### src/rtl/trng_pkg.sv
// Shared constants, state encoding and word-count helper for the TRNG refresh scheduler.
// NA/ND/NW reflect the default operand widths; instances derive their own from parameters.
package trng_pkg;

    localparam int DEF_A_WIDTH   = 64;
    localparam int DEF_D_WIDTH   = 32;
    localparam int DEF_ENT_WIDTH = 32;

    function automatic int num_words(input int width, input int ent_width);
        return width / ent_width;
    endfunction

    localparam int NA    = num_words(DEF_A_WIDTH, DEF_ENT_WIDTH);
    localparam int ND    = num_words(DEF_D_WIDTH, DEF_ENT_WIDTH);
    localparam int NW    = NA + ND;
    localparam int CNT_W = 16;

    typedef enum logic {
        FILL = 1'b0,
        FULL = 1'b1
    } state_t;

endpackage

### src/rtl/trng_rep_test.sv
// Repetition health test: flags accepted words equal to the previous accepted word
// and trips once REP_LIMIT identical words have been seen in a row.
module trng_rep_test #(
    parameter int ENT_WIDTH = 32,
    parameter int REP_LIMIT = 3
) (
    input  logic                 i_clk,
    input  logic                 i_rst,
    input  logic                 i_clr,
    input  logic [ENT_WIDTH-1:0] i_word,
    input  logic                 i_accept,
    output logic                 o_discard,
    output logic                 o_trip
);

    localparam int RW = $clog2(REP_LIMIT) + 1;
    localparam logic [RW-1:0] TRIP_AT = RW'(REP_LIMIT - 2);

    logic [ENT_WIDTH-1:0] r_last;
    logic                 r_last_valid;
    logic [RW-1:0]        r_rep_cnt;

    // The first word after reset or clear has nothing to compare against.
    assign o_discard = i_accept && r_last_valid && (i_word == r_last);
    assign o_trip    = o_discard && (r_rep_cnt == TRIP_AT);

    always_ff @(posedge i_clk) begin
        if (i_rst || i_clr) begin
            r_last       <= '0;
            r_last_valid <= 1'b0;
            r_rep_cnt    <= '0;
        end else if (i_accept) begin
            r_last       <= i_word;
            r_last_valid <= 1'b1;
            r_rep_cnt    <= o_discard ? r_rep_cnt + RW'(1) : '0;
        end
    end

endmodule

### src/rtl/trng_refresh_scheduler.sv
// Packs health-checked entropy words into staged A/D operands and issues a one-cycle
// dcr load strobe when a refresh is pending and a complete set is staged.
module trng_refresh_scheduler
    import trng_pkg::*;
#(
    parameter int TRNG_A_WIDTH   = DEF_A_WIDTH,
    parameter int TRNG_D_WIDTH   = DEF_D_WIDTH,
    parameter int ENT_WIDTH      = DEF_ENT_WIDTH,
    parameter int REFRESH_PERIOD = 1024,
    parameter int REP_LIMIT      = 3
) (
    input  logic                    i_clk,
    input  logic                    i_rst,
    input  logic                    i_en,
    input  logic [ENT_WIDTH-1:0]    i_ent_data,
    input  logic                    i_ent_valid,
    output logic                    o_ent_ready,
    input  logic                    i_refresh_req,
    input  logic                    i_clr_fail,
    output logic                    o_dcr,
    output logic [TRNG_A_WIDTH-1:0] o_trng_a_out,
    output logic [TRNG_D_WIDTH-1:0] o_trng_d_out,
    output logic                    o_pending,
    output logic                    o_fresh,
    output logic                    o_health_fail,
    output logic [CNT_W-1:0]        o_refresh_cnt
);

    localparam int NA_I = num_words(TRNG_A_WIDTH, ENT_WIDTH);
    localparam int ND_I = num_words(TRNG_D_WIDTH, ENT_WIDTH);
    localparam int NW_I = NA_I + ND_I;
    localparam int SW   = TRNG_A_WIDTH + TRNG_D_WIDTH;
    localparam int CW   = $clog2(NW_I + 1);
    localparam int PW   = (REFRESH_PERIOD > 1) ? $clog2(REFRESH_PERIOD) : 1;
    localparam logic [PW-1:0] PERIOD_LAST = (REFRESH_PERIOD > 0) ? PW'(REFRESH_PERIOD - 1) : '0;
    localparam logic [CW-1:0] LAST_WORD   = CW'(NW_I - 1);

    state_t           r_state;
    state_t           w_state_next;
    logic [CW-1:0]    r_word_cnt;
    logic [SW-1:0]    r_stage;
    logic             r_dcr;
    logic             r_pending;
    logic             r_health_fail;
    logic [CNT_W-1:0] r_refresh_cnt;
    logic [PW-1:0]    r_period;

    logic w_accept;
    logic w_write;
    logic w_discard;
    logic w_trip;
    logic w_expire;
    logic w_trigger;
    logic w_fire;

    assign o_ent_ready = (r_state == FILL) && i_en && !r_health_fail;
    assign w_accept    = i_ent_valid && o_ent_ready;
    assign w_write     = w_accept && !w_discard && !i_clr_fail;
    assign w_fire      = (r_state == FULL) && r_pending && i_en && !r_health_fail && !i_clr_fail;
    assign w_expire    = (REFRESH_PERIOD != 0) && (r_period == PERIOD_LAST);
    assign w_trigger   = i_en && (i_refresh_req || w_expire);

    trng_rep_test #(
        .ENT_WIDTH (ENT_WIDTH),
        .REP_LIMIT (REP_LIMIT)
    ) u_rep_test (
        .i_clk     (i_clk),
        .i_rst     (i_rst),
        .i_clr     (i_clr_fail),
        .i_word    (i_ent_data),
        .i_accept  (w_accept),
        .o_discard (w_discard),
        .o_trip    (w_trip)
    );

    always_ff @(posedge i_clk) begin
        if (i_rst) r_state <= FILL;
        else       r_state <= w_state_next;
    end

    always_comb begin
        w_state_next = r_state;
        case (r_state)
            FILL: if (w_write && (r_word_cnt == LAST_WORD)) w_state_next = FULL;
            FULL: if (i_clr_fail || w_fire) w_state_next = FILL;
            default: w_state_next = FILL;
        endcase
    end

    always_ff @(posedge i_clk) begin
        if (i_rst) begin
            r_word_cnt    <= '0;
            r_stage       <= '0;
            r_dcr         <= 1'b0;
            r_pending     <= 1'b0;
            r_health_fail <= 1'b0;
            r_refresh_cnt <= '0;
            r_period      <= '0;
        end else begin
            r_dcr     <= w_fire;
            // A new trigger wins over the clear so a request during service is not lost.
            r_pending <= w_trigger || (r_pending && !w_fire);

            if (w_fire) r_refresh_cnt <= r_refresh_cnt + CNT_W'(1);

            if (i_en) begin
                if (w_fire || w_expire) r_period <= '0;
                else                    r_period <= r_period + PW'(1);
            end

            if (i_clr_fail)  r_health_fail <= 1'b0;
            else if (w_trip) r_health_fail <= 1'b1;

            if (i_clr_fail || w_trip || w_fire) r_word_cnt <= '0;
            else if (w_write)                   r_word_cnt <= r_word_cnt + CW'(1);

            if (w_write) begin
                for (int k = 0; k < NW_I; k++) begin
                    if (r_word_cnt == CW'(k)) r_stage[k*ENT_WIDTH +: ENT_WIDTH] <= i_ent_data;
                end
            end
        end
    end

    assign o_dcr         = r_dcr;
    assign o_trng_a_out  = r_stage[TRNG_A_WIDTH-1:0];
    assign o_trng_d_out  = r_stage[SW-1:TRNG_A_WIDTH];
    assign o_pending     = r_pending;
    assign o_fresh       = (r_state == FULL);
    assign o_health_fail = r_health_fail;
    assign o_refresh_cnt = r_refresh_cnt;

endmodule

### config.mk
export PLATFORM = asap7
export DESIGN_NAME = trng_refresh_scheduler
export DESIGN_NICKNAME = d
export VERILOG_FILES = /design/src/rtl/trng_pkg.sv /design/src/rtl/trng_rep_test.sv /design/src/rtl/trng_refresh_scheduler.sv
export SDC_FILE = /design/constraint.sdc
export NUM_CORES = 1
export LEC_CHECK = 0
export BUFFER_PORTS_ARGS = -buffer_cell BUFx2_ASAP7_75t_R
export CAP_MARGIN = 20
export CORE_UTILIZATION = 35
export CORNER = TC
export DETAILED_ROUTE_END_ITERATION = 8
export GPL_TIMING_DRIVEN = 0
export SYNTH_ARGS = -nofsm -noshare
export SYNTH_HDL_FRONTEND = slang
export SYNTH_SLANG_ARGS = --single-unit
### constraint.sdc
# times in ps, capacitances in fF
create_clock -name i_clk -period 480 [get_ports i_clk]
set_clock_uncertainty 20 [all_clocks]
set_input_delay 48 -clock i_clk [delete_from_list [all_inputs] [get_ports i_clk]]
set_output_delay 48 -clock i_clk [all_outputs]
set_load 10 [all_outputs]
# [Yosys cells after proc, flatten, opt, wreduce, memory -nomap -nowiden]
# Cells that the tools add are included.
[op_classes] n_reduce_logical=32 n_bitwise=1 n_eq_ne=5 n_mux=5 add_sub_neg=4
[ops] operator="32-bit equality test" count=1
[ops] operator="16-bit by 1-bit adder with 16-bit output, second input constant" count=1
[ops] operator="1-bit logical AND" count=15
[ops] operator="10-bit by 1-bit adder with 10-bit output, second input constant" count=1
[ops] operator="10-bit equality test, second input constant" count=1
[ops] operator="10-bit two-way mux" count=1
[ops] operator="1-bit logical OR" count=7
[ops] operator="2-bit AND reduction" count=3
[ops] operator="1-bit zero test" count=4
[ops] operator="2-bit OR reduction" count=2
[ops] operator="3-bit by 1-bit adder with 3-bit output, second input constant" count=1
[ops] operator="3-bit by 1-bit equality test with 1-bit output, second input constant" count=1
[ops] operator="3-bit two-way mux" count=1
[ops] operator="2-bit by 1-bit adder with 2-bit output, second input constant" count=1
[ops] operator="2-bit by 1-bit equality test with 1-bit output, second input constant" count=1
[ops] operator="2-bit equality test, second input constant" count=1
[ops] operator="2-bit zero test" count=1
[ops] operator="1-bit two-way mux" count=2
[ops] operator="1-bit one-hot mux with 2 select lines" count=1
[ops] operator="1-bit NOT" count=1
[word_totals] reg_bits=164 word_cells=60

# [Longest topological paths before layout]
# Gate-level depths: netlist of run 1.
[logic_depth] ltp_word=12 ltp_mapped=10 mapped_depth_nobuf=6

# [By module]
# From an unflattened synthesis of run 1, not the netlist that was laid out.
[unflattened] cells_unflattened=772 area_unflattened_um2=103.853
[modules_own_cells] module="trng_refresh_scheduler" n_inst=1 cells_per_inst=596 area_per_inst_um2=77.464
[modules_own_cells] module="trng_rep_test" n_inst=1 cells_per_inst=176 area_per_inst_um2=26.390

# [Least setup slack after synthesis of run 1]
# Ideal clock, no wire load.
[synth_timing] kind="flip-flop to flip-flop" from="register r_health_fail (netlist: o_health_fail)" to="register r_stage[50]" arrival_ps=335.7 required_time_ps=439.9 setup_time_ps=20.1 stages_incl_launch_ff=11 slack_ps=104.2 synth_period_minus_slack_ps=375.8 cell_sequence="DFFHQNx1 -> AND3x1 -> BUFx6f -> NAND2x1 -> OR5x1 -> OR4x1 -> BUFx6f -> BUFx12f -> NAND2x2 -> BUFx6f -> OA211x2"
[synth_via] elab_chain_len=9
[synth_lines] item="start: declaration" line="trng_refresh_scheduler.sv:44" source="logic r_health_fail;"
[synth_lines] item="start signal: assignment" line="trng_refresh_scheduler.sv:96" source="r_health_fail <= 1'b0;"
[synth_lines] item="start signal: assignment" line="trng_refresh_scheduler.sv:111" source="if (i_clr_fail) r_health_fail <= 1'b0;"
[synth_lines] item="start signal: assignment" line="trng_refresh_scheduler.sv:112" source="else if (w_trip) r_health_fail <= 1'b1;"
[synth_lines] item="1-bit zero test (*)" line="trng_refresh_scheduler.sv:56" source="assign o_ent_ready = (r_state == FILL) && i_en && !r_health_fail;"
[synth_lines] item="1-bit logical AND (*)" line="trng_refresh_scheduler.sv:56"
[synth_lines] item="via o_ent_ready" line="trng_refresh_scheduler.sv:17" source="output logic o_ent_ready,"
[synth_lines] item="1-bit logical AND (*)" line="trng_refresh_scheduler.sv:57" source="assign w_accept = i_ent_valid && o_ent_ready;"
[synth_lines] item="1-bit logical AND (2 in a row)" line="trng_rep_test.sv:24" source="assign o_discard = i_accept && r_last_valid && (i_word == r_last);"
[synth_lines] item="1-bit zero test" line="trng_refresh_scheduler.sv:58" source="assign w_write = w_accept && !w_discard && !i_clr_fail;"
[synth_lines] item="1-bit logical AND (*) (2 in a row)" line="trng_refresh_scheduler.sv:58"
[synth_lines] item="2-bit AND reduction (no source line) (*)"
[synth_lines] item="end signal: indexed assignment" line="trng_refresh_scheduler.sv:119" source="if (r_word_cnt == CW'(k)) r_stage[k*ENT_WIDTH +: ENT_WIDTH] <= i_ent_data;"
[synth_lines] item="end: declaration" line="trng_refresh_scheduler.sv:41" source="logic [SW-1:0] r_stage;"
# The timed path passes the listed nets; every way through them passes the cells marked *.
# A chain may end at the register's enable or synchronous reset.

# [Worst setup path after layout of run 1]
[layout_timing] from="register r_health_fail (netlist: o_health_fail)" to="register r_stage[88]"
[layout_via] elab_chain_len=9
[layout_lines] item="1-bit zero test (*)" line="trng_refresh_scheduler.sv:56"
[layout_lines] item="1-bit logical AND (*)" line="trng_refresh_scheduler.sv:56"
[layout_lines] item="1-bit logical AND (*)" line="trng_refresh_scheduler.sv:57"
[layout_lines] item="1-bit logical AND (2 in a row)" line="trng_rep_test.sv:24"
[layout_lines] item="1-bit zero test" line="trng_refresh_scheduler.sv:58"
[layout_lines] item="1-bit logical AND (*) (2 in a row)" line="trng_refresh_scheduler.sv:58"
[layout_lines] item="2-bit AND reduction (no source line) (*)"
# Mark *: on every way between the ends. The rest lies on a longest branch, timed or not.

==> results of run 1 <==
## cells in the final DEF (no fill, tap or decap), types with 4 or more instances in the layout
| master | n |
|---|---|
| BUFx2 | 273 |
| DFFHQNx1 | 164 |
| OAI21x1 | 7 |
| BUFx12f | 6 |
| NAND2x1 | 50 |
| OR3x1 | 10 |
| OR4x1 | 11 |
| INVx1 | 128 |
| AOI21x1 | 4 |
| OAI22x1 | 4 |
| XNOR2x2 | 27 |
| BUFx10 | 16 |
| OR5x1 | 8 |
| OA21x2 | 4 |
| OA211x2 | 129 |
| NOR2x1 | 9 |
| BUFx6f | 8 |
| OR2x2 | 10 |
| AND3x1 | 23 |
| AND2x2 | 12 |
| AO21x1 | 99 |
## power by group
group          switching, uW  internal, uW
clock network            181           224
registers               4.66           415
logic                   55.9          42.7
## metal layers
layer / global-route usage, % / part of all wire, % / wire length (um) / up-vias
M1: - / - / - / 3109
M2: 21.2 / 43 / 1150 / 4365
M3: 16.7 / 45 / 1230 / 456
M4: 2.98 / 9.0 / 245 / 103
M5: 2.20 / 3.1 / 84 / 0
M6: 0 / 0 / 0 / 0
M7: 0 / 0 / 0 / -
## cell families (layout without fill, tap and decap cells)
family | count (synthesis) | count (layout)
xor gates and xnor gates | 30 | 30
and+or+nand+nor | 138 | 138
AOI/OAI and AO/OA | 253 | 253
buffers and inverters | 182 | 446
DFF | 164 | 164
## worst paths after layout
check,end,cells past startpoint
setup / recovery,r_stage[88],9
hold / removal,r_stage[55],3
setup reg to reg,r_stage[88],9
hold reg to reg,u_rep_test.r_last_valid,1
## worst max-delay path, stage by stage (launching register included)
cell and delay, ps:
DFFHQNx1 71, AND3x1 35, BUFx6f 19, NAND2x1 13
OR5x1 48, OR4x1 42, BUFx6f 24, NAND2x1 33
BUFx2 47, OA211x2 35
## metrics by stage
step / utilization (%) / setup WS (ps) / area, sq um / instances
final: 45.0 / 73.1 / 131 / 1157
after global routing: 45.0 / 64.2 / 131 / 1157
after CTS: 44.8 / 74.0 / 130 / 1150
after detailed placement: 40.6 / 63.5 / 118 / 1046
after global placement: 40.6 / 65.8 / 118 / 1046
after floorplan: - / 104 / 103 / 767
## flip-flops by register name, indices dropped and copies added (netlist names), 2 cells and up
register,flops
u_rep_test.r_rep_cnt,3
r_stage,96
u_rep_test.r_last,32
r_period,10
r_word_cnt,2
o_refresh_cnt,16
## cell type report
type	count	area [sq um]
Inverter	128	5.60
Multi-Input combinational cell	421	44.3
Timing Repair Buffer	233	17.0
Fill cell	1528	160
Clock inverter	11	2.27
Clock buffer	20	4.68
Tap cell	126	3.67
Buffer	54	5.66
Sequential cell	164	47.8
==> impl_metrics.py, run 1 <==
metrics = {
    "synth": {
        "synthSimpleGateAreaFrac_pct": 12.2,
        "yosysMostFrequentCell": "DFFHQNx1",
        "synth_fa_ha_area_share_pct": 0,
        "synth_comb_area_leader": "compound AO/OA/AOI/OAI gates",
        "ys.flop_type": "DFFHQNx1",
        "synth_cell_types": 27,
        "syn-num-nets": 805,
        "synth-seq-cells": 164,
        "yosys-top-cells-count": "DFFHQNx1 (164), OA211x2 (129), INVx1 (128)",
        "ys_seq_area_share_pct": 46.3,
        "netlist_area_sq_um": 103,
        "synth-xor-area-share_pct": 4.68,
        "yosysWarningCount": 1,
        "synth_top_area_cell": "DFFHQNx1",
        "synthArstFlopShare_pct": 0,
        "syn_area_per_cell_sq_um": 0.135,
        "synth-compound-area-share_pct": 26.0,
        "synth_top_area_share_pct": 46.3,
        "synthCells": 767,
        "synth_area_leaders": "DFFHQNx1 (46%), OA211x2 (15%), AO21x1 (8.4%)",
    },
    "clock_tree": {
        "cts_resized": 0,
        "clk_latency_ps": 86,
        "cts_setup_buffers": 0,
        "clock-root-buffer": "BUFx4",
        "clk_pin_slew_ps": 18,
        "cts_buffers": 17,
        "htreeDepth": 4,
        "hold_buffers": 73,
        "clkSinkCount": 164,
        "cts_tree": "done",
        "clk_path_buf_depth": 2,
    },
    "pwr": {
        "p_leak_uw": 0.135,
        "vdd_drop_max_v": 0.00270,
        "total_power_uw": 923,
        "power.density_nw_per_um2": 7040,
    },
    "setup_path": {
        "critPathLaunch": "o_health_fail",
        "cp.required_ps": 530,
        "r2r_start": "o_health_fail",
        "worstSetupEndpointType": "flop",
        "crit_type": "reg2reg",
        "startpoint_type": "flop",
        "path_max_fanout": 10,
        "reg2reg_slack_ps": 73,
        "cp_data_arrival_time_ps": 457,
    },
    "place": {
        "portBuffers": 153,
        "finalWeightedCongestion": 0.569,
        "post-dp-hpwl_um": 1900,
    },
    "cells_and_area": {
        "drive_above_1_share_pct": 48.8,
        "diodes": 0,
        "area_delta_synth_final_pct": 26.7,
        "nets": 1057,
    },
    "floorplan": {
        "core_sq_um": 291,
        "die_y_um": 19.2,
        "die-area_sq_um": 368,
        "io_pins": 155,
        "fp.dieW_um": 19.2,
        "rows": 63,
        "start_util_pct": 35.5,
    },
    "routing": {
        "totalWireLength_um": 2710,
        "drc": 0,
        "drtIter0Drc": 218,
        "drt.antenna.violating_nets": 0,
        "vias": 8033,
        "wire_per_inst_um": 2.34,
        "drt-vias-per-instance": 6.94,
        "drt_first_pass_iters": 4,
    },
    "status": {
        "run_status": "finished clean",
    },
    "sta": {
        "whs_ps": 3.06,
        "fin_crit_sh_pct": 84.8,
        "slew_headroom_pct": 73.7,
        "min_period_ps": 407,
        "rsz0062_at_grt": "false",
        "setup_tns_ps": 0,
        "drv_slew": 0,
        "hold_violations": 0,
        "max_clock_freq_mhz": 2460,
        "tightest_slew_ps": 84.1,
        "setup_viol": 0,
    },
    "grt": {
        "grt_pass1_wl_um": 4000,
        "grt_pass1_vias": 7265,
        "overflow": 0,
        "grt_usage_pct": 8.80,
        "grt_max_degree": 17,
    },
    "flow_run": {
        "max_cap_viol_count": 0,
    },
    "min_path": {
        "holdCritStartpoint": "i_ent_data[23]",
        "hp-class": "in2reg",
    },
}
Power figures use the tool's default switching activity.
==> run 2, diff against run 1 <==
==> constraint.sdc (replaced) <==
# times in ps, capacitances in fF
create_clock -name i_clk -period 370 [get_ports i_clk]
set_clock_uncertainty 20 [all_clocks]
set_input_delay 37 -clock i_clk [delete_from_list [all_inputs] [get_ports i_clk]]
set_output_delay 37 -clock i_clk [all_outputs]
set_load 10 [all_outputs]
==> run 2 against run 1 <==
Die area did not move. Largest power group unchanged. Largest cell class unchanged. Critical endpoint is now r_stage[51]. The flow now finishes with violations (negative setup slack). Via count up 2.8%. Clock power is 17% higher. Highest routed layer unchanged. Combinational power rose by 35%.
==> impl_metrics.py, run 2 (same netlist as run 1, synthesis figures left out) <==
metrics = {
    "status": {
        "run_status": "finished, violations left",
        "violations": "negative setup slack",
    },
    "setup_path": {
        "path_cells": "AO22x1 > OR5x1 > OR5x1 > OR4x1 > BUFx6f > BUFx12f > NAND2x2 > BUFx6f > OA211x2",
        "r2r_start": "u_rep_test.r_last[10]",
        "reg2reg_slack_ps": -24,
        "cpPeakStageDelay_ps": 55,
        "reg2reg_to": "r_stage[51]",
        "startpoint_type": "flop",
        "cp_data_arrival_time_ps": 446,
        "path_max_fanout": 8,
        "cp_num_buf_inv": 3,
        "crit_slowest_cell": "DFFHQNx1",
        "crit_type": "reg2reg",
        "cp.required_ps": 422,
        "reg2regPathDepth": 9,
        "worstSetupEndpointType": "flop",
        "critical_path.top_delay_family": "simple AND/OR/NAND/NOR gates",
    },
    "sta": {
        "drv_slew": 0,
        "min_period_ps": 394,
        "setup_viol": 98,
        "slew_headroom_pct": 74.2,
        "max_clock_freq_mhz": 2540,
        "worst_slack_ps": -23.6,
        "fin_crit_sh_pct": 106,
        "rsz0062_at_grt": "true",
        "tightest_slew_ps": 82.5,
        "setup_tns_ps": -1877,
        "hold_violations": 0,
    },
    "cells_and_area": {
        "n_fill_cell": 1532,
        "fin_cells": 1186,
        "layout_common_cells": "BUFx2 (265), DFFHQNx1 (164), OA211x2 (129)",
        "regMostFlops": "r_stage",
        "layout_commonest_cell": "BUFx2",
        "diodes": 0,
        "drive_above_1_share_pct": 50.5,
        "multi_input_area_sq_um": 44.5,
        "largest_register_ffs": 96,
        "area_delta_synth_final_pct": 29.4,
        "seqCellArea_sq_um": 47.8,
        "nets": 1086,
        "finish.instance_area_sq_um": 134,
    },
    "floorplan": {
        "io_pins": 155,
        "fp.dieW_um": 19.2,
        "core_sq_um": 291,
        "die_y_um": 19.2,
        "rows": 63,
        "die-area_sq_um": 368,
        "start_util_pct": 35.5,
    },
    "flow_run": {
        "max_cap_viol_count": 0,
    },
    "grt": {
        "overflow": 0,
        "grt_max_degree": 17,
        "grt_pass1_vias": 7373,
        "grt_usage_pct": 9.19,
        "grt_pass1_wl_um": 4130,
    },
    "pwr": {
        "power.density_nw_per_um2": 8580,
        "vdd_drop_max_v": 0.00307,
        "p_leak_uw": 0.143,
    },
    "clock_tree": {
        "cts_buffers": 17,
        "cts_tree": "done",
        "clk_path_buf_depth": 2,
        "clkSinkCount": 164,
        "clock-root-buffer": "BUFx4",
        "clk_latency_ps": 86,
        "clk_pin_slew_ps": 19,
        "htreeDepth": 4,
    },
    "routing": {
        "drtIter0Drc": 191,
        "drt-vias-per-instance": 6.96,
        "vias": 8256,
        "totalWireLength_um": 2850,
        "drt.antenna.violating_nets": 0,
        "drt_first_pass_iters": 4,
        "wire_per_inst_um": 2.41,
        "drc": 0,
    },
    "min_path": {
        "hp-class": "in2reg",
        "hold_depth": 4,
        "holdCritStartpoint": "i_ent_data[19]",
        "min_to": "r_stage[51]",
    },
    "place": {
        "place_inst": 1046,
        "preCtsSetupSlack_ps": -33.9,
        "place_area_sq_um": 118,
        "portBuffers": 153,
        "finalWeightedCongestion": 0.567,
        "post-dp-hpwl_um": 1890,
    },
}
[run 2: changes by cell type in the layout (fill, tap and decap cells not counted), sizes merged]
cell / change
CKINVDC: -1
INV: +3
BUF: +27
[run 2: how the worst max path moves through the flow]
stage / start / end / slack, ps / cells past startpoint
after floorplan: u_rep_test.r_last[31] / r_stage[50] / 0.2 / 9
after global placement: i_ent_data[21] / r_stage[88] / -33 / 9
after detailed placement: i_ent_data[21] / r_stage[87] / -34 / 9
after CTS: u_rep_test.r_last[19] / r_stage[54] / -19 / 9
after global routing: u_rep_test.r_last[27] / r_stage[51] / -30 / 9
final: u_rep_test.r_last[10] / r_stage[51] / -24 / 9
[run 2: routing by layer]
layer  up-vias  wire [um]  GRT usage, %
M1        3168          -             -
M2        4484       1210          22.5
M3         500       1290          17.4
M4         104        269          2.94
M5           0         81          2.13
M6           0          0             0
M7           -          0             0
[run 2: metrics by stage]
| stage | total power, uW | util, % | hold WS, ps |
|---|---|---|---|
| after floorplan | 644 | - | 23.3 |
| after global placement | 677 | 40.6 | 33.8 |
| after detailed placement | 677 | 40.6 | 33.7 |
| after CTS | 1150 | 45.6 | 0.733 |
| after global routing | 1170 | 45.9 | 1.60 |
| final | 1150 | 45.9 | 4.78 |
[run 2: timing repair]
item / CTS / global route
setup buffers: 22 / 4
cloned: 6 / 2
setup endpoints to repair: 100 / 102
hold endpoints to repair: 145 / 0
hold buffers: 77 / 0
resized for setup: 26 / 9
pin swaps: 18 / 3
[run 2: power by group]
part           total, uW  switching [uW]  internal [uW]
Sequential           544            5.68            538
Combinational        133            75.1           57.9
Clock                471             232            239
[run 2: tightest hold or removal path, delay by kind of cell]
family	cells	cell delay, ps
AO/OA/AOI/OAI	1	31
buffers and inverters	3	56
[run 2: area by class of cell]
cell class,count,share of cell area (%)
sequential,164,35.7
multi-input combinational,421,33.2
timing repair buffer,264,15.5
inverter,128,4.19
buffer,52,4.07
clock buffer,18,2.84
tap,126,2.75
clock inverter,13,1.67
